**config.mk**
```make
export PLATFORM = asap7
export DESIGN_NAME = load_store_unit
export DESIGN_NICKNAME = d
export VERILOG_FILES = /design/src/rtl/load_store_unit.sv
export SDC_FILE = /design/constraint.sdc
export NUM_CORES = 1
export LEC_CHECK = 0
export BUFFER_PORTS_ARGS = -buffer_cell BUFx2_ASAP7_75t_R
export CAP_MARGIN = 5
export CORE_MARGIN = 1
export CORE_UTILIZATION = 50
export CORNER = BC
export CTS_CLUSTER_DIAMETER = 50
export DETAILED_ROUTE_END_ITERATION = 7
export MAX_ROUTING_LAYER = M5
export PLACE_DENSITY = 0.86
export SYNTH_ARGS = -nofsm -noshare
export SYNTH_HDL_FRONTEND = slang
export SYNTH_SLANG_ARGS = --single-unit
```
**constraint.sdc**
```tcl
# times in ps, capacitances in fF
create_clock -name clk -period 340 [get_ports clk]
set_clock_uncertainty 15 [all_clocks]
set_input_delay 68 -clock clk [delete_from_list [all_inputs] [get_ports clk]]
set_output_delay 68 -clock clk [all_outputs]
set_load 10 [all_outputs]
```
**src/rtl/load_store_unit.sv**
```systemverilog
// load_store_unit: single-outstanding load/store bus master with byte lanes,
// bounded ack wait and a registered load result.
module load_store_unit #(
    parameter int TIMEOUT = 255
) (
    input  logic        clk,
    input  logic        rst,
    input  logic        mem_read,
    input  logic        mem_write,
    input  logic        load_byte,
    input  logic        store_byte,
    input  logic [31:0] address,
    input  logic [31:0] store_data,
    output logic        bus_req,
    output logic        bus_we,
    output logic [31:0] bus_addr,
    output logic [31:0] bus_wdata,
    output logic [3:0]  bus_sel,
    input  logic        bus_ack,
    input  logic [31:0] bus_rdata,
    output logic [31:0] memory_value,
    output logic        busy,
    output logic        done,
    output logic        error
);
    typedef enum logic [1:0] {IDLE, BUSY, DONE} state_t;
    state_t      state_q, state_d;
    logic [7:0]  cnt_q, cnt_d;
    logic [31:0] addr_q, addr_d, data_q, data_d, mv_q, mv_d;
    logic        lb_q, lb_d, sb_q, sb_d, we_q, we_d, err_q, err_d;
    logic        req, tmo, in_busy, byte_acc;
    logic [7:0]  rbyte;
    assign req      = mem_read | mem_write;
    // Timeout fires on the TIMEOUT-th BUSY cycle; ack in that cycle still wins.
    assign tmo      = ({1'b0, cnt_q} + 9'd1) == 9'(TIMEOUT);
    assign rbyte    = bus_rdata[{addr_q[1:0], 3'b000} +: 8];
    assign in_busy  = state_q == BUSY;
    assign byte_acc = we_q ? sb_q : lb_q;
    always_comb begin
        state_d = state_q;
        cnt_d   = cnt_q;
        addr_d  = addr_q;
        data_d  = data_q;
        lb_d    = lb_q;
        sb_d    = sb_q;
        we_d    = we_q;
        err_d   = err_q;
        mv_d    = mv_q;
        case (state_q)
            IDLE: if (req) begin
                state_d = BUSY;
                cnt_d   = '0;
                err_d   = 1'b0;
                addr_d  = address;
                data_d  = store_data;
                lb_d    = load_byte;
                sb_d    = store_byte;
                we_d    = mem_write;
            end
            BUSY: if (bus_ack) begin
                state_d = DONE;
                if (!we_q) mv_d = lb_q ? {24'b0, rbyte} : bus_rdata;
            end else if (tmo) begin
                state_d = DONE;
                err_d   = 1'b1;
                if (!we_q) mv_d = '0;
            end else begin
                cnt_d = cnt_q + 8'd1;
            end
            default: state_d = IDLE;
        endcase
    end
    always_ff @(posedge clk or posedge rst) begin
        if (rst) begin
            state_q <= IDLE;
            cnt_q   <= '0;
            addr_q  <= '0;
            data_q  <= '0;
            lb_q    <= 1'b0;
            sb_q    <= 1'b0;
            we_q    <= 1'b0;
            err_q   <= 1'b0;
            mv_q    <= '0;
        end else begin
            state_q <= state_d;
            cnt_q   <= cnt_d;
            addr_q  <= addr_d;
            data_q  <= data_d;
            lb_q    <= lb_d;
            sb_q    <= sb_d;
            we_q    <= we_d;
            err_q   <= err_d;
            mv_q    <= mv_d;
        end
    end
    assign bus_req      = in_busy;
    assign bus_we       = in_busy & we_q;
    assign bus_addr     = in_busy ? {addr_q[31:2], 2'b00} : '0;
    assign bus_sel      = in_busy ? (byte_acc ? 4'b0001 << addr_q[1:0] : 4'hF) : 4'h0;
    assign bus_wdata    = in_busy ? ((we_q & sb_q) ? {4{data_q[7:0]}} : data_q) : '0;
    assign memory_value = mv_q;
    assign busy         = ((state_q == IDLE) & req) | in_busy;
    assign done         = state_q == DONE;
    assign error        = (state_q == DONE) & err_q;
endmodule

```
**asap7_excerpts/config.mk**
```make
# From asap7/config.mk (excerpt)
# The design's config.mk overrides what is set with ?=.
export DONT_USE_CELLS          = *x1p*_ASAP7* *xp*_ASAP7*
export DONT_USE_CELLS          += SDF* ICG*
export IO_PLACER_H             ?= M4
export IO_PLACER_V             ?= M5
export MIN_ROUTING_LAYER       ?= M2
export MIN_CLK_ROUTING_LAYER   ?= M4
export MAX_ROUTING_LAYER       ?= M7
```
**asap7_excerpts/tech.lef**
```lef
# From asap7/lef/asap7_tech_1x_201209.lef (excerpt)
LAYER M2
  TYPE ROUTING ;
  DIRECTION HORIZONTAL ;
  WIDTH 0.018 ;
  PITCH 0.045 0.036 ;
END M2
LAYER M3
  TYPE ROUTING ;
  DIRECTION VERTICAL ;
  PITCH 0.036 ;
  WIDTH 0.018 ;
END M3
LAYER M4
  TYPE ROUTING ;
  DIRECTION HORIZONTAL ;
  PITCH 0.048 ;
  WIDTH 0.024 ;
END M4
LAYER M5
  TYPE ROUTING ;
  DIRECTION VERTICAL ;
  PITCH 0.048 ;
  WIDTH 0.024 ;
END M5
LAYER M6
  TYPE ROUTING ;
  DIRECTION HORIZONTAL ;
  PITCH 0.064 ;
  WIDTH 0.032 ;
END M6
LAYER M7
  TYPE ROUTING ;
  DIRECTION VERTICAL ;
  PITCH 0.064 ;
  WIDTH 0.032 ;
  TYPE ROUTING ;
  DIRECTION VERTICAL ;
END M7
# From asap7/lef/asap7sc7p5t_28_R_1x_220121a.lef (excerpt)
SITE asap7sc7p5t
  CLASS CORE ;
  SIZE 0.054 BY 0.270 ;
END asap7sc7p5t
```
**asap7_excerpts/setRC.tcl**
```tcl
# From asap7/setRC.tcl (excerpt)
# kohm/um and fF/um, for estimates until the routed wires are extracted.
set_layer_rc -layer M2 -resistance 4.62311E-02 -capacitance 1.84542E-01
set_layer_rc -layer M3 -resistance 3.63251E-02 -capacitance 1.53955E-01
set_layer_rc -layer M4 -resistance 2.03083E-02 -capacitance 1.89434E-01
set_layer_rc -layer M5 -resistance 1.93005E-02 -capacitance 1.71593E-01
set_layer_rc -layer M6 -resistance 1.18619E-02 -capacitance 1.76146E-01
set_layer_rc -layer M7 -resistance 1.25311E-02 -capacitance 1.47030E-01
set_wire_rc -signal -resistance 3.23151E-02 -capacitance 1.73323E-01
set_wire_rc -clock -resistance 5.13971E-02 -capacitance 1.44549E-01
```
**asap7_excerpts/cells.lib**
```liberty
/* Parts of the Liberty data used for synthesis and timing (excerpt, values as in the source).
   Cells: for some kinds of gate, the type with the most total area after synthesis of the first
   run. It also covers part of the worst setup path after synthesis of the first run. Some of that
   path's arcs have their delay table, with only the index points near the path's slews and loads.
   Further tables are examples, with their first few index points only. All files have the units and
   conditions of the first. Everything else is left out. */
/* asap7/lib/NLDM/asap7sc7p5t_INVBUF_RVT_FF_nldm_220122.lib.gz */
library (asap7sc7p5t_INVBUF_RVT_FF_nldm_211120) {
  delay_model : table_lookup;
  capacitive_load_unit (1,ff);
  leakage_power_unit : "1pW";
  time_unit : "1ps";
  voltage_unit : "1V";
  nom_temperature : 0;
  nom_voltage : 0.77;
  operating_conditions (PVT_0P77V_0C) {
    process : 1;
    temperature : 0;
    voltage : 0.77;
  }
  lu_table_template (delay_template_7x7_x1) {
    variable_1 : input_net_transition;
    variable_2 : total_output_net_capacitance;
  }
  cell (BUFx2_ASAP7_75t_R) {
    area : 0.0729;
    pin (Y) {
      direction : output;
      function : "A";
      timing () {
        related_pin : "A";
        timing_sense : positive_unate;
        timing_type : combinational;
        cell_fall (delay_template_7x7_x1) {
          index_1 ("20, 40");
          index_2 ("5.76, 11.52");
          values ( \
            "24.1683, 31.066", \
            "29.1814, 36.1697" \
          );
        }
      }
    }
    pin (A) {
      direction : input;
      capacitance : 0.577042;
    }
  }
  cell (INVx1_ASAP7_75t_R) {
    area : 0.04374;
    pin (Y) {
      direction : output;
      function : "!A";
      timing () {
        related_pin : "A";
        timing_sense : negative_unate;
        timing_type : combinational;
        cell_rise (delay_template_7x7_x1) {
          index_1 ("10, 20, 40, 80");
          index_2 ("1.44, 2.88");
          values ( \
            "8.77241, 12.5882", \
            "11.5546, 16.0743", \
            "15.3862, 21.4407", \
            "20.7902, 28.861" \
          );
        }
      }
    }
    pin (A) {
      direction : input;
      capacitance : 0.683716;
    }
  }
}
/* asap7/lib/NLDM/asap7sc7p5t_OA_RVT_FF_nldm_211120.lib.gz */
library (asap7sc7p5t_OA_RVT_FF_nldm_211120) {
  power_lut_template (power_template_7x7_x1) {
    variable_1 : input_transition_time;
    variable_2 : total_output_net_capacitance;
  }
  cell (OA21x2_ASAP7_75t_R) {
    area : 0.10206;
    leakage_power () {
      value : 118.393;
    }
    pin (Y) {
      direction : output;
      function : "(A1 * B) + (A2 * B)";
      internal_power () {
        related_pin : "B";
        when : "(!A1 * A2)";
        rise_power (power_template_7x7_x1) {
          index_1 ("5, 10, 20");
          index_2 ("1.44, 2.88, 5.76");
          values ( \
            "0.2211, 0.231332, 0.242734", \
            "0.215092, 0.224645, 0.236653", \
            "0.210249, 0.217085, 0.221296" \
          );
        }
      }
    }
    pin (A1) {
      direction : input;
      capacitance : 0.618357;
    }
    pin (A2) {
      direction : input;
      capacitance : 0.64849;
    }
    pin (B) {
      direction : input;
      capacitance : 0.636321;
    }
  }
}
/* asap7/lib/NLDM/asap7sc7p5t_SIMPLE_RVT_FF_nldm_211120.lib.gz */
library (asap7sc7p5t_SIMPLE_RVT_FF_nldm_250407) {
  lu_table_template (delay_template_7x7) {
    variable_1 : input_net_transition;
    variable_2 : total_output_net_capacitance;
  }
  cell (NAND2x1_ASAP7_75t_R) {
    area : 0.08748;
    cell_leakage_power : 73.0228;
    leakage_power () {
      value : 73.0228;
    }
    pin (Y) {
      direction : output;
      function : "(!A) + (!B)";
      timing () {
        related_pin : "A";
        timing_sense : negative_unate;
        timing_type : combinational;
        cell_rise (delay_template_7x7) {
          index_1 ("20, 40, 80");
          index_2 ("2.88, 5.76, 11.52");
          values ( \
            "18.764, 26.4519, 41.6977", \
            "24.8797, 33.49, 48.736", \
            "33.6571, 44.9163, 62.784" \
          );
        }
      }
    }
    pin (A) {
      direction : input;
      capacitance : 1.07898;
    }
    pin (B) {
      direction : input;
      capacitance : 1.08055;
    }
  }
  cell (NAND2x2_ASAP7_75t_R) {
    area : 0.1458;
    pin (Y) {
      direction : output;
      function : "(!A) + (!B)";
      timing () {
        related_pin : "B";
        timing_sense : negative_unate;
        timing_type : combinational;
        cell_fall (delay_template_7x7) {
          index_1 ("20, 40");
          index_2 ("5.76, 11.52");
          values ( \
            "13.9841, 20.1783", \
            "17.5801, 25.558" \
          );
        }
      }
    }
    pin (A) {
      direction : input;
      capacitance : 2.09909;
    }
    pin (B) {
      direction : input;
      capacitance : 2.22176;
    }
  }
}
/* asap7/lib/NLDM/asap7sc7p5t_SEQ_RVT_FF_nldm_220123.lib */
library (asap7sc7p5t_SEQ_RVT_FF_nldm_220123) {
  lu_table_template (delay_template_7x7) {
    variable_1 : input_net_transition;
    variable_2 : total_output_net_capacitance;
  }
  power_lut_template (passive_power_template_7x1) {
    variable_1 : input_transition_time;
  }
  cell (DFFASRHQNx1_ASAP7_75t_R) {
    area : 0.37908;
    leakage_power () {
      value : 190.671;
    }
    pin (QN) {
      direction : output;
      function : "IQN";
      timing () {
        related_pin : "CLK";
        timing_sense : non_unate;
        timing_type : rising_edge;
        cell_fall (delay_template_7x7) {
          index_1 ("5, 10, 20");
          index_2 ("2.88, 5.76");
          values ( \
            "46.7566, 56.3899", \
            "48.2945, 57.9249", \
            "51.0991, 60.73" \
          );
        }
      }
    }
    pin (CLK) {
      direction : input;
      capacitance : 0.503152;
      internal_power () {
        when : "(!D * !RESETN * !SETN * !QN)";
        rise_power (passive_power_template_7x1) {
          index_1 ("5, 10");
          values ( \
            "0.3345, 0.32966" \
          );
        }
      }
    }
    pin (D) {
      direction : input;
      capacitance : 0.623429;
    }
    pin (RESETN) {
      direction : input;
      capacitance : 0.802909;
    }
    pin (SETN) {
      direction : input;
      capacitance : 1.16446;
    }
    ff (IQN,IQNN) {
      clear : "!SETN";
      clocked_on : "CLK";
      next_state : "!D";
      preset : "!RESETN";
    }
  }
}
```
# The excerpt's cells in the synthesized netlist of the first run
synth_cells_by_type:
  columns: ["lib_cell", "count", "area_um2"]
  rows:
  - ["DFFASRHQNx1", 110, 41.699]
  - ["OA21x2", 68, 6.940]
  - ["NAND2x1", 65, 5.686]
  - ["BUFx2", 36, 2.624]
  - ["INVx1", 51, 2.231]
  - ["NAND2x2", 1, 0.146]
  - ["types not in the excerpt (23)", 216, 22.074]
  - ["total", 547, 81.400]

# Slew, load and delay along the worst setup path after synthesis of the first run
# No wires, ideal clock.
synth_launch:
  kind: "flip-flop to output port"
  launch_clk_at_ps: 0.0
synth_path_arcs:
  columns: ["lib_cell", "pins", "edges", "input_transition_ps", "load_fF", "arc_delay_ps"]
  rows:
  - ["DFFASRHQNx1", "CLK to QN", "rise to fall", 0.0, 3.59, 47.6]
  - ["INVx1", "A to Y", "fall to rise", 30.2, 2.86, 18.7]
  - ["NAND2x2", "B to Y", "rise to fall", 23.9, 10.61, 20.2]
  - ["BUFx2", "A to Y", "fall to fall", 30.5, 10.50, 32.5]
  - ["BUFx2", "A to Y", "fall to fall", 29.1, 10.97, 32.7]
  - ["NAND2x1", "A to Y", "fall to rise", 30.1, 10.00, 41.2]
synth_capture:
  t_arrival_ps: 193.0
  required_time_ps: 257.0
  setup_slack_ps: 64.0

==> results of run 1 <==
[worst max-delay path: stages, from the launching register on]
cell and delay (ps):
DFFASRHQNx1 55, INVx1 18, NAND2x2 24, BUFx4f 33, INVx11 10, AND2x2 17, BUFx2 24
[through the flow]
step	hold slack, ps	area (sq um)	cells
floorplan	23.12	86.21	657
global placement	24.60	101.6	923
detailed placement	24.85	101.6	923
CTS	12.51	103.5	939
global route	9.656	103.5	939
finish	12.86	103.5	939
[report_power, final]
part	switching (W)	internal (W)	leakage, nW
combinational	0.00147	0.000704	32.8
sequential	0.000193	0.000772	12.8
clock	0.000164	0.000102	1.30
[routing by layer]
layer  track usage, %  part of all wire (%)
M2              23.39                    33
M3              18.71                    45
M4              5.929                    16
M5              4.305                   5.6
M6                  -                     0
M7                  -                     0
[path summary, 6_finish.rpt]
| path | startpoint | to | slack (ps) | cells past startpoint |
|---|---|---|---|---|
| hold reg to reg | err_q | err_q | 25 | 1 |
| min in group asynchronous | rst | addr_q[23] | 17 | 3 |
| setup reg to reg | state_q[0] | memory_value[3] | 55 | 6 |
| max in group asynchronous | rst | cnt_q[2] | 202 | 3 |
| setup / recovery | state_q[0] | bus_sel[1] | 17 | 6 |
| hold / removal | address[16] | addr_q[16] | 13 | 2 |
[layout make-up]
class                   count  area [sq um]  share of cell area, %
well taps                  92         2.683                  2.591
tie cells                 112         4.899                  4.731
inverters                  52         2.435                  2.351
clock buffers              12         1.341                  1.295
repair buffers            214         15.88                  15.33
multi-input cells         343         34.04                  32.88
clock inverters             4        0.5686                 0.5491
flip-flops and latches    110         41.70                  40.27
[flip-flops by register name, indices dropped and copies added (netlist names)]
register      count
we_q              1
sb_q              1
state_q           2
memory_value     32
lb_q              1
cnt_q             8
data_q           32
addr_q           32
err_q             1
[placed cells by master, fill, tap and decap left out, types with 3 or more instances in the layout]
cell type,n
INVx1,50
AND3x1,14
BUFx2,206
AO22x1,16
BUFx4,9
OAI21x1,14
NOR2x1,43
AO32x1,25
INVx3,3
OR4x1,3
TIEHIx1,110
NAND2x1,65
OA21x2,68
AOI21x1,26
AO21x1,31
AND2x2,20
BUFx3,6
OR2x2,6
DFFASRHQNx1,110
[logic make-up after synthesis]
kind of cell / count (synthesis) / share of synthesized area [%]
AO/OA/AOI/OAI: 182 / 24.04
other: 2 / 0.1075
flip-flops: 110 / 51.23
AND/OR/NAND/NOR: 161 / 17.79
buffers and inverters: 92 / 6.842
==> flow_results.org, run 1 <==
** Run status
- Run status :: completed

** Placed design
- Worst setup slack after placement :: 58.25 ps
- Input and output buffers added on the ports amount to 205.
- Dpl hpwl :: 1393 um
- At the end of routability-driven placement, the weighted congestion stood at 0.6325.

** STA
- For the finished layout, the period the worst path requires is 323.1 ps.
- Number of max-slew violations in the final report :: 0
- Achievable clock frequency :: 3.095 GHz
- Measured against its own limit, the worst slew margin works out to 17.15%.
- TNS Setup :: 0 ps
- Worst-Margin Slew :: 265.1 ps
- Setup violations remaining at the end of the flow were counted as 0.
- After layout, the worst path uses 95.04% of the clock period.
- Across all setup checks in the final design, the least slack found is 16.87 ps.
- Final hold viol count :: 0
- RSZ-0062 raised after global routing :: no

** Synth
- Most numerous cell in the Yosys netlist :: DFFASRHQNx1
- Synthesis instantiated 29 different standard cells from the library.
- Share of synthesized flip-flops with an asynchronous set or reset :: 100.0%
- Summing the sequential cell areas from Yosys gives 51.23% of the chip area.
- Avg Synthesized Cell Area :: 0.1488 sq um
- Post-synth top area share :: 51.23%
- After technology mapping, the gate count stands at 547.
- The commonest cells after synthesis are 110 x DFFASRHQNx1, 68 x OA21x2, 65 x NAND2x1, 51 x INVx1, 43 x NOR2x1.
- #FFs+latches synth :: 110
- DFFASRHQNx1 takes more of the synthesized area than any other cell.
- Netlist area before placement :: 81.40 sq um
- Main area contributors after synthesis :: DFFASRHQNx1 51%, OA21x2 8.5%, NAND2x1 7.0%
- For this run, the number of Yosys warnings is 1.
- Among all flip-flop cells after synthesis, the most frequent one is DFFASRHQNx1.

** Worst setup path
- By startpoint and endpoint, the worst setup path is classified as register to output port.
- For the worst setup path, the data arrival time is 240 ps.
- STA classifies the critical path startpoint as a register.
- Maximum fanout count along the critical path :: 21
- STA classifies the critical path endpoint as an output port.
- STA puts the critical path data required time at 257 ps.

** Final layout
- Post-route core utilization :: 65.70%
- Relative to the synthesized area, the layout overhead comes to 27.21%.
- Ant diodes :: 0
- Net total in the final layout :: 945
- The filler cells instantiated in the layout total 847.
- Layout cell share with drive strength beyond 1 :: 39.43%

** Drt
- For this block, the via count after detailed routing is 6247.
- After detailed routing, the wire length on M2 is 623 um.
- Total Routed Length :: 1861 um
- M4 wire len :: 298 um
- Post-detailed-route wirelength per cell :: 1.982 um
- For this run, design rule violations remaining after detail routing come to 0.
- Average via count per standard cell :: 6.653
- In the detailed route, the total length drawn on M3 is 833 um.
- The detail route stage leaves a number of antenna-violating nets equal to 0.
- In this run, the number of DRC markers left after iteration 0 of detailed routing was 221.
- The first detailed-routing pass ran for 4 iterations.

** Floorplanning
- Horiz. Die Dim :: 14.76 um
- From bottom edge to top edge, the die measures 14.76 um.
- The floorplan step defined a die boundary enclosing 217.8 sq um.
- During I/O placement, the number of pins put on the boundary was 208.
- Core ar. :: 157.6 sq um
- Num rows :: 46
- Once the floorplan was initialized, standard cells occupied 51.65% of the core.

** Hold path
- Worst hold-check path type :: input port to register

** Power
- For this design the static power due to leakage is 46.94 nW.
- Power spread over the standard cell area amounts to 32850 nW/um^2.
- Power comes to 0.003402 W.
- Worst VDD drop :: 8.415 mV

** Global routing
- Largest net degree at the start of global routing :: 111
- Wire length of the first global-routing pass :: 2885 um
- Total Routing Usage GR :: 13.70%
- Remaining global-route overflow :: 0
- Number of global-route vias before repair :: 5752

** Clock tree
- Counting along the longest clock path gives a buffer depth of 2.
- Post-CTS repair changed the size of 0 cells.
- TritonCTS built the clock tree.
- Hold-fix buffers at CTS :: 0
- Setup fix buffers added after clock tree synthesis :: 0
- Cts bufs inserted :: 9
- The tree is rooted in a BUFx4.
- The H-tree was split into 3 levels.
- The tree built by TritonCTS fans out to 110 sinks.
- Clock slew seen by the registers of the worst setup and hold paths :: 25 ps
- Skew-Pair Late Insertion Delay :: 50 ps

** Flow run
- Max-cap viol count :: 0
Note: power is estimated with default switching activity, not from simulation.
==> inputs of run 2 (changes only) <==
- clock period: 340 -> 361 ps (I/O delays scaled with it)
==> run 2 against run 1 <==
Net effect: cell count fell by 0.11%; sequential share of layout area barely moved; clock power about the same; flip-flop and latch count did not move; setup slack improved by 8.5 ps; worst hold slack gained 3.5 ps; power shrank 5.5%; critical path depth unchanged; largest cell class unchanged; clock-buffer cell count grew 1.
==> flow_results.org, run 2 (synthesis gave the netlist of run 1 again) <==
** Run status
- Run status :: completed (unchanged)

** Final layout
- Layout cell share with drive strength beyond 1 :: 39.36% (was 39.43%)
- Final std cell area, no fill :: 103.6 sq um (was 103.5 sq um)
- Commonest cells after routing, fill and taps aside: 206 x BUFx2, 110 x DFFASRHQNx1, 110 x TIEHIx1 (unchanged).
- The number of nets in the final layout came to 944 (was 945).
- Ant diodes :: 0 (unchanged)
- The sequential standard cell area was 41.70 sq um (unchanged).
- Synthesis-to-layout area growth :: 27.23% (was 27.21%)
- Multi-input combinational cell area :: 34.04 sq um (unchanged)
- The number of filler cells placed in the layout was 833 (was 847).
- Non-filler instance count after layout :: 938 (was 939)
- The leading cell type in the layout, fill and taps excluded was BUFx2 (unchanged).

** Placed design
- The placer's final routability congestion estimate was 0.6594 (was 0.6325).
- The sum of net half-perimeters after detailed placement was 1368 um (was 1393 um).
- Total instance count after detailed placement :: 922 (was 923)
- Cell Area, Placed :: 101.5 sq um (was 101.6 sq um)
- The count of buffers inserted at the top-level ports came to 205 (unchanged).

** Drt
- Average via count per standard cell :: 6.562 (was 6.653)
- 1st-pass router iterations :: 4 (unchanged)
- Overall via count from detail_route :: 6155 (was 6247)
- Post-detailed-route wirelength per cell :: 1.939 um (was 1.982 um)
- The DRC marker count from the first detailed-route iteration was 228 (was 221).
- The total detailed-routing wirelength is 1819 um (was 1861 um).
- The antenna violation net count after detailed routing is 0 (unchanged).
- The number of DRC violations after detailed routing was 0 (unchanged).

** Clock tree
- The TritonCTS clock tree is done (unchanged).
- The number of clock buffers inserted by TritonCTS was 9 (unchanged).
- Clock slew seen by the registers of the worst setup and hold paths :: 25 ps (about the same)
- Skew-Pair Late Insertion Delay :: 50 ps (about the same)
- Total number of H-tree levels :: 3 (unchanged)
- Setup fix buffers added after clock tree synthesis :: 0 (unchanged)
- CTS sink count :: 110 (unchanged)
- Clock root buffer :: BUFx4 (unchanged)
- The clock tree buffer depth came to 2 (unchanged).
- The number of gates resized after CTS came to 0 (unchanged).
- Hold-fix buffers at CTS :: 0 (unchanged)

** Power
- The switching power share of the total came to 53.27% (was 53.61%).
- The power density over cell area was 31030 nW/um^2 (was 32850 nW/um^2).
- The proportion of power drawn by the clock network is 8.2% (was 7.8%).
- Part of the total power dissipated in combinational logic :: 63.8% (about the same)
- The maximum ir drop on the vdd rail is 7.044 mV (was 8.415 mV).
- The switching power came to 0.001712 W (was 0.001824 W).
- Int Pwr :: 0.001502 W (was 0.001578 W)
- Leakage power total :: 46.95 nW (was 46.94 nW)
- Sequential fraction of design power :: 27.9% (was 28.4%)

** Global routing
- The global-route M2 utilization is 23.37% (was 23.39%).
- The global-route congestion overflow total came to 0 (unchanged).
- The most utilized layer in the global route result was M2 (unchanged).
- The via count of the first global-routing pass was 5641 (was 5752).
- The M4 track demand over resource came to 5.651% (was 5.929%).
- The wire length of the first global-routing pass is 2830 um (was 2885 um).
- Largest net degree at the start of global routing :: 129 (was 111)
- The all-layer global routing usage was 13.47% (was 13.70%).
- M3 layer usage reported by global route :: 18.10% (was 18.71%)

** Hold path
- Number of cells traversed by the worst hold path :: 2 (unchanged)
- The start point of the worst hold path is address[13] (was address[16]).
- Worst hold-check path type :: input port to register (unchanged)
- The endpoint with the worst hold slack is addr_q[13] (was addr_q[16]).

** Worst setup path
- The kind of cell with the highest combined delay on the critical path is buffers and inverters (unchanged).
- The biggest cell delay along the critical path is 54 ps (was 55 ps).
- CP Cell Sequence: INVx1 > NAND2x2 > BUFx3 > INVx11 > AND2x2 > BUFx2 (was INVx1 > NAND2x2 > BUFx4f > INVx11 > AND2x2 > BUFx2).
- The worst reg2reg path startpoint is state_q[0] (unchanged).
- Length in cells of the worst reg-to-reg path :: 6 (unchanged)
- The kind of end point of the critical path was an output port (unchanged).
- The critical path startpoint category is a register (unchanged).
- Cell at the slowest stage of the critical path :: DFFASRHQNx1 (unchanged)
- Crit path kind :: register to output port (unchanged)
- The destination of the worst register-to-register timing path is memory_value[20] (was memory_value[3]).
- The setup slack of the worst register-to-register path was 66 ps (was 55 ps).
- Maximum fanout count along the critical path :: 21 (unchanged)
- CP Data Required Time :: 274 ps (was 257 ps)
- Count of buffer and inverter cells on the critical path :: 4 (unchanged)
- The endpoint arrival time on the critical path is 248 ps (was 240 ps).

** STA
- The count of pins over their slew limit is 0 (unchanged).
- RSZ-0062 raised after global routing: no (unchanged).
- The summed negative setup slack over all endpoints came to 0 ps (unchanged).
- Post-route fraction of the period consumed by the critical path :: 92.98%
- Achievable clock frequency :: 2.979 GHz
- # setup viols final :: 0 (unchanged)
- Min Clock Period, post-route :: 335.7 ps
- The number of hold violations in the final report came to 0 (unchanged).
- The measured slew at the worst slew-check pin is 179.1 ps (was 265.1 ps).
- Remaining max-slew budget at the tightest pin :: 44.02% (was 17.15%)

** Floorplanning
- Core ar. :: 157.6 sq um (unchanged)
- Num rows :: 46 (unchanged)
- Die Ht :: 14.76 um (unchanged)
- The initial cell density of the core was 51.65% (unchanged).
- The x dimension of the die was 14.76 um (unchanged).
- I/O pins :: 208 (unchanged)
- Total Die Area :: 217.8 sq um (unchanged)

** Flow run
- Max-cap viol count :: 0 (unchanged)
run 2: cell count changes in the layout (fill, tap and decap cells not counted), sizes merged:
cell  delta
INV      -1
run 2: how the worst max path moves through the flow:
stage	startpoint	to	slack [ps]	cells past startpoint
detailed placement	state_q[0]	memory_value[9]	79	6
finish	state_q[0]	bus_sel[1]	25	6
global placement	state_q[0]	memory_value[27]	84	6
CTS	state_q[0]	bus_sel[1]	24	6
floorplan	rst	addr_q[0]	71	1
global route	state_q[0]	bus_sel[1]	13	6
run 2: per-layer routing:
layer,vias up,routed length (um)
M7,-,0
M6,0,0
M4,110,287
M5,0,104
M3,495,810
M2,3243,617
M1,2307,-
run 2: cell type report:
type                            count  share of cell area (%)
Tie cell                          112                   4.730
Timing Repair Buffer              213                   15.22
Clock inverter                      3                  0.5068
Tap cell                           92                   2.590
Multi-Input combinational cell    343                   32.87
Sequential cell                   110                   40.26
Inverter                           52                   2.351
Clock buffer                       13                   1.464
run 2: stage by stage:
step / setup WS, ps / hold slack, ps / power, W / utilization, %
detailed placement: 79.06 / 24.56 / 0.002960 / 64.41
finish: 25.34 / 16.34 / 0.003214 / 65.71
CTS: 24.37 / 16.18 / 0.003216 / 65.71
global placement: 84.06 / 24.30 / 0.002949 / 64.41
floorplan: 70.78 / 23.12 / 0.002619 / -
global route: 13.42 / 13.40 / 0.003303 / 65.71
run 2: power by group through the flow:
stage	combinational, W	clock [W]	sequential (W)
floorplan	0.00173	0	0.000888
global placement	0.00204	0	0.000910
detailed placement	0.00205	0	0.000912
CTS	0.00205	0.000266	0.000899
global route	0.00211	0.000279	0.000912
finish	0.00205	0.000264	0.000898
==> inputs of run 3 (changes only) <==
- ABC_AREA: default -> 1
- PLACE_DENSITY: 0.86 -> 0.84
==> run 3 against run 2 <==
Net effect: worst hold slack worse by 3.8 ps; synthesized cell count grew 32%; critical path depth down 2; critical path type unchanged; largest power group unchanged; sequential power down 7.2%; global-route usage rose by 0.53 points; clock-buffer cell count decreased by 3.
==> flow_results.org, run 3 <==
** Floorplanning
- The full die area came to 254.5 sq um (was 217.8 sq um).
- Horiz. Die Dim :: 15.95 um (was 14.76 um)
- Initial standard-cell utilization of the core :: 50.93% (was 51.65%)
- The number of primary I/O pins is 208 (unchanged).
- Die Ht :: 15.95 um (was 14.76 um)
- Core ar. :: 191.1 sq um (was 157.6 sq um)
- Num rows :: 51 (was 46)

** Worst setup path
- Endpoint class of the critical path :: output port (unchanged)
- Startpoint of the worst register-to-register path :: cnt_q[1] (was state_q[0])
- The critical path start-end classification is register to output port (unchanged).
- The destination of the worst register-to-register timing path is memory_value[29] (was memory_value[20]).
- The endpoint arrival time on the critical path is 250 ps (was 248 ps).
- The critical path startpoint category was a register (unchanged).
- Maximum fanout count along the critical path :: 36 (was 21)
- Setup slack, reg-to-reg :: 45 ps (was 66 ps)
- The number of cells traversed by the worst register-to-register path came to 9 (was 6).
- CP Data Required Time :: 274 ps (about the same)

** Power
- Int Pwr :: 0.001504 W (was 0.001502 W)
- The power density over cell area is 27810 nW/um^2 (was 31030 nW/um^2).
- The proportion of power drawn by the clock network is 8.0% (was 8.2%).
- The leakage component of the power came to 56.63 nW (was 46.95 nW).
- The combinational share of power is 66.9% (was 63.8%).
- Worst VDD drop :: 7.350 mV (was 7.044 mV)
- The switching power share of the total is 54.54% (was 53.27%).
- The part of the power in registers was 25.2% (was 27.9%).
- Switching power :: 0.001805 W (was 0.001712 W)
- Design Power :: 0.003309 W (was 0.003214 W)

** Clock tree
- Cells resized by post-CTS repair :: 0 (unchanged)
- Hold-fix buffers at CTS :: 0 (unchanged)
- The TritonCTS clock tree is done (unchanged).
- CTS sink count :: 110 (unchanged)
- The post-CTS setup buffer count was 0 (unchanged).
- Skew-Pair Late Insertion Delay :: 51 ps (was 50 ps)
- The number of clock buffers inserted by TritonCTS was 9 (unchanged).
- The library cell used as clock root buffer is BUFx4 (unchanged).
- Largest buffer count on any clock path :: 2 (unchanged)
- Clock slew seen by the registers of the worst setup and hold paths :: 29 ps (was 25 ps)
- The H-tree depth came to 3 (unchanged).

** Hold path
- The endpoint with the worst hold slack is addr_q[22] (was addr_q[13]).
- The class of the most critical hold timing path is input port to register (unchanged).
- The depth of the worst hold-timing path is 2 (unchanged).
- The start point of the worst hold path was address[22] (was address[13]).

** Synth
- Most numerous cell in the Yosys netlist :: DFFASRHQNx1 (unchanged)
- The synthesis warning total came to 1 (unchanged).
- Cell type with the highest aggregate area in the netlist :: DFFASRHQNx1 (unchanged)
- The average footprint of a synthesized cell is 0.1350 sq um (was 0.1488 sq um).
- Main area contributors after synthesis :: DFFASRHQNx1 43%, AO21x1 9.0%, AND3x1 6.1% (was DFFASRHQNx1 51%, OA21x2 8.5%, NAND2x1 7.0%)
- Netlist area before placement :: 97.34 sq um (was 81.40 sq um)
- The flip-flop and latch count after synthesis was 110 (unchanged).
- Primary FF master, synth :: DFFASRHQNx1 (unchanged)
- Synth unique cells :: 30 (was 29)
- Top cells by count, synth :: 110 x DFFASRHQNx1, 100 x AO21x1, 89 x INVx1, 68 x AND3x1, 65 x NAND2x1 (was 110 x DFFASRHQNx1, 68 x OA21x2, 65 x NAND2x1, 51 x INVx1, 43 x NOR2x1)
- The number of standard cells after synthesis came to 721 (was 547).
- Post-synth top area share :: 42.84% (was 51.23%)
- Share of synthesized flip-flops with an asynchronous set or reset :: 100.0% (unchanged)
- The part of the Yosys area used for sequential elements was 42.84% (was 51.23%).

** STA
- Final hold viol count :: 0 (unchanged)
- The worst slew margin relative to its limit is 52.64% (was 44.02%).
- Post-route fraction of the period consumed by the critical path :: 93.39% (was 92.98%)
- The summed negative setup slack over all endpoints came to 0 ps (unchanged).
- The count of pins over their slew limit came to 0 (unchanged).
- Worst-Margin Slew :: 151.6 ps (was 179.1 ps)
- RSZ-0062 raised after global routing: no (unchanged).
- The maximum clock rate was 2.966 GHz (was 2.979 GHz).
- The shortest clock period the worst path allows after layout was 337.1 ps (was 335.7 ps).
- The setup-violating endpoint count in the final report was 0 (unchanged).

** Drt
- The detailed-routing iteration count for the pre-antenna-repair pass came to 4 (unchanged).
- Post-detailed-route wirelength per cell :: 2.011 um (was 1.939 um)
- The DRC marker count from the first detailed-route iteration came to 189 (was 228).
- The number of DRC violations after detailed routing was 0 (unchanged).
- The wire length on M2 came to 756 um (was 617 um).
- The antenna violation net count after detailed routing is 0 (unchanged).
- The total detailed-routing wirelength was 2234 um (was 1819 um).
- M4 wire len :: 296 um (was 287 um)
- Average via count per standard cell :: 6.583 (was 6.562)
- The M3 wire length was 1029 um (was 810 um).
- The total number of vias came to 7314 (was 6155).

** Final layout
- Net total in the final layout :: 1107 (was 944)
- Commonest cells after routing, fill and taps aside: 205 x BUFx2, 110 x DFFASRHQNx1, 110 x TIEHIx1 (was 206 x BUFx2, 110 x DFFASRHQNx1, 110 x TIEHIx1).
- Layout cell share with drive strength beyond 1 :: 30.03% (was 39.36%)
- The area added between synthesis and finish is 22.23% (was 27.23%).
- The leading cell type in the layout, fill and taps excluded was BUFx2 (unchanged).
- The number of antenna repair diodes was 0 (unchanged).

** Placed design
- GP Congestion :: 0.6419 (was 0.6594)
- The sum of net half-perimeters after detailed placement came to 1709 um (was 1368 um).
- Input/output buffers :: 205 (unchanged)

** Global routing
- Total Routing Usage GR :: 14.00% (was 13.47%)
- The wire length of the first global-routing pass is 3478 um (was 2830 um).
- Largest net degree at the start of global routing :: 52 (was 129)
- The via count of the first global-routing pass was 6888 (was 5641).
- Remaining global-route overflow :: 0 (unchanged)

** Run status
- Run status: completed (unchanged).

** Flow run
- The count of maximum capacitance violations came to 0 (unchanged).
run 3: cell types whose count changed after synthesis, sizes merged, moves of 8 or more:
| cell | delta |
|---|---|
| BUF | +17 |
| AOI21 | +13 |
| OA21 | -64 |
| AND3 | +55 |
| OAI21 | +32 |
| INV | +43 |
| NAND3 | +35 |
| AOI22 | +8 |
| AND2 | +23 |
| AO22 | -16 |
| AO32 | -24 |
| AO21 | +69 |
run 3: worst max path at each step:
stage / endpoint / start / slack [ps] / cells after the start
floorplan: addr_q[0] / rst / 71 / 1
global placement: memory_value[0] / cnt_q[1] / 62 / 9
finish: bus_addr[29] / state_q[0] / 24 / 4
CTS: bus_wdata[3] / state_q[0] / 24 / 4
detailed placement: memory_value[26] / cnt_q[1] / 56 / 9
global route: busy / state_q[1] / 12 / 5
run 3: cells by family (layout without fill, tap and decap cells):
family	count (synthesis)	after routing	synth area share (%)
buffers and inverters	152	330	9.272
AO/OA/AOI/OAI	198	198	20.91
flip-flops	110	110	42.84
other	2	112	0.08987
XOR/XNOR	3	3	0.4943
AND/OR/NAND/NOR	256	256	26.39
run 3: layout make-up:
| class | count | area [sq um] |
|---|---|---|
| fillers | 1052 | 72.13 |
| multi-input cells | 457 | 46.52 |
| flip-flops and latches | 110 | 41.70 |
| repair buffers | 219 | 16.40 |
| tie cells | 112 | 4.899 |
| inverters | 95 | 4.301 |
| well taps | 102 | 2.974 |
| clock buffers | 10 | 1.152 |
| clock inverters | 6 | 1.021 |
run 3: worst max-delay path, cell delays in order (launching register included):
cell,delay (ps)
DFFASRHQNx1,62
INVx1,32
BUFx3,41
AND3x1,25
BUFx2,26
run 3: per-stage QoR:
| stage | hold slack [ps] | utilization [%] | setup WS (ps) | cells | instance area, sq um |
|---|---|---|---|---|---|
| 2_1_floorplan | 23.22 | - | 70.78 | 831 | 102.1 |
| 5_1_grt | 9.435 | 62.26 | 12.31 | 1111 | 119.0 |
| 3_5_place_dp | 24.72 | 61.12 | 56.12 | 1095 | 116.8 |
| 6_report | 12.49 | 62.26 | 23.85 | 1111 | 119.0 |
| 4_1_cts | 13.09 | 62.26 | 24.35 | 1111 | 119.0 |
| 3_3_place_gp | 24.40 | 61.12 | 62.23 | 1095 | 116.8 |
run 3: per-layer routing:
metal / vias up / GRT usage, % / part of all wire, %
M7: - / - / 0
M6: 0 / - / 0
M5: 0 / 4.276 / 6.8
M4: 130 / 3.692 / 13
M3: 565 / 20.09 / 46
M2: 3840 / 25.10 / 34
M1: 2779 / - / -
run 3: power groups by stage:
stage	Sequential [W]	Clock (W)	Combinational (W)
final	0.000833	0.000263	0.00221
after global routing	0.000842	0.000277	0.00229
after CTS	0.000833	0.000266	0.00221
after detailed placement	0.000848	0	0.00221
after global placement	0.000843	0	0.00220
after floorplan	0.000831	0	0.00192
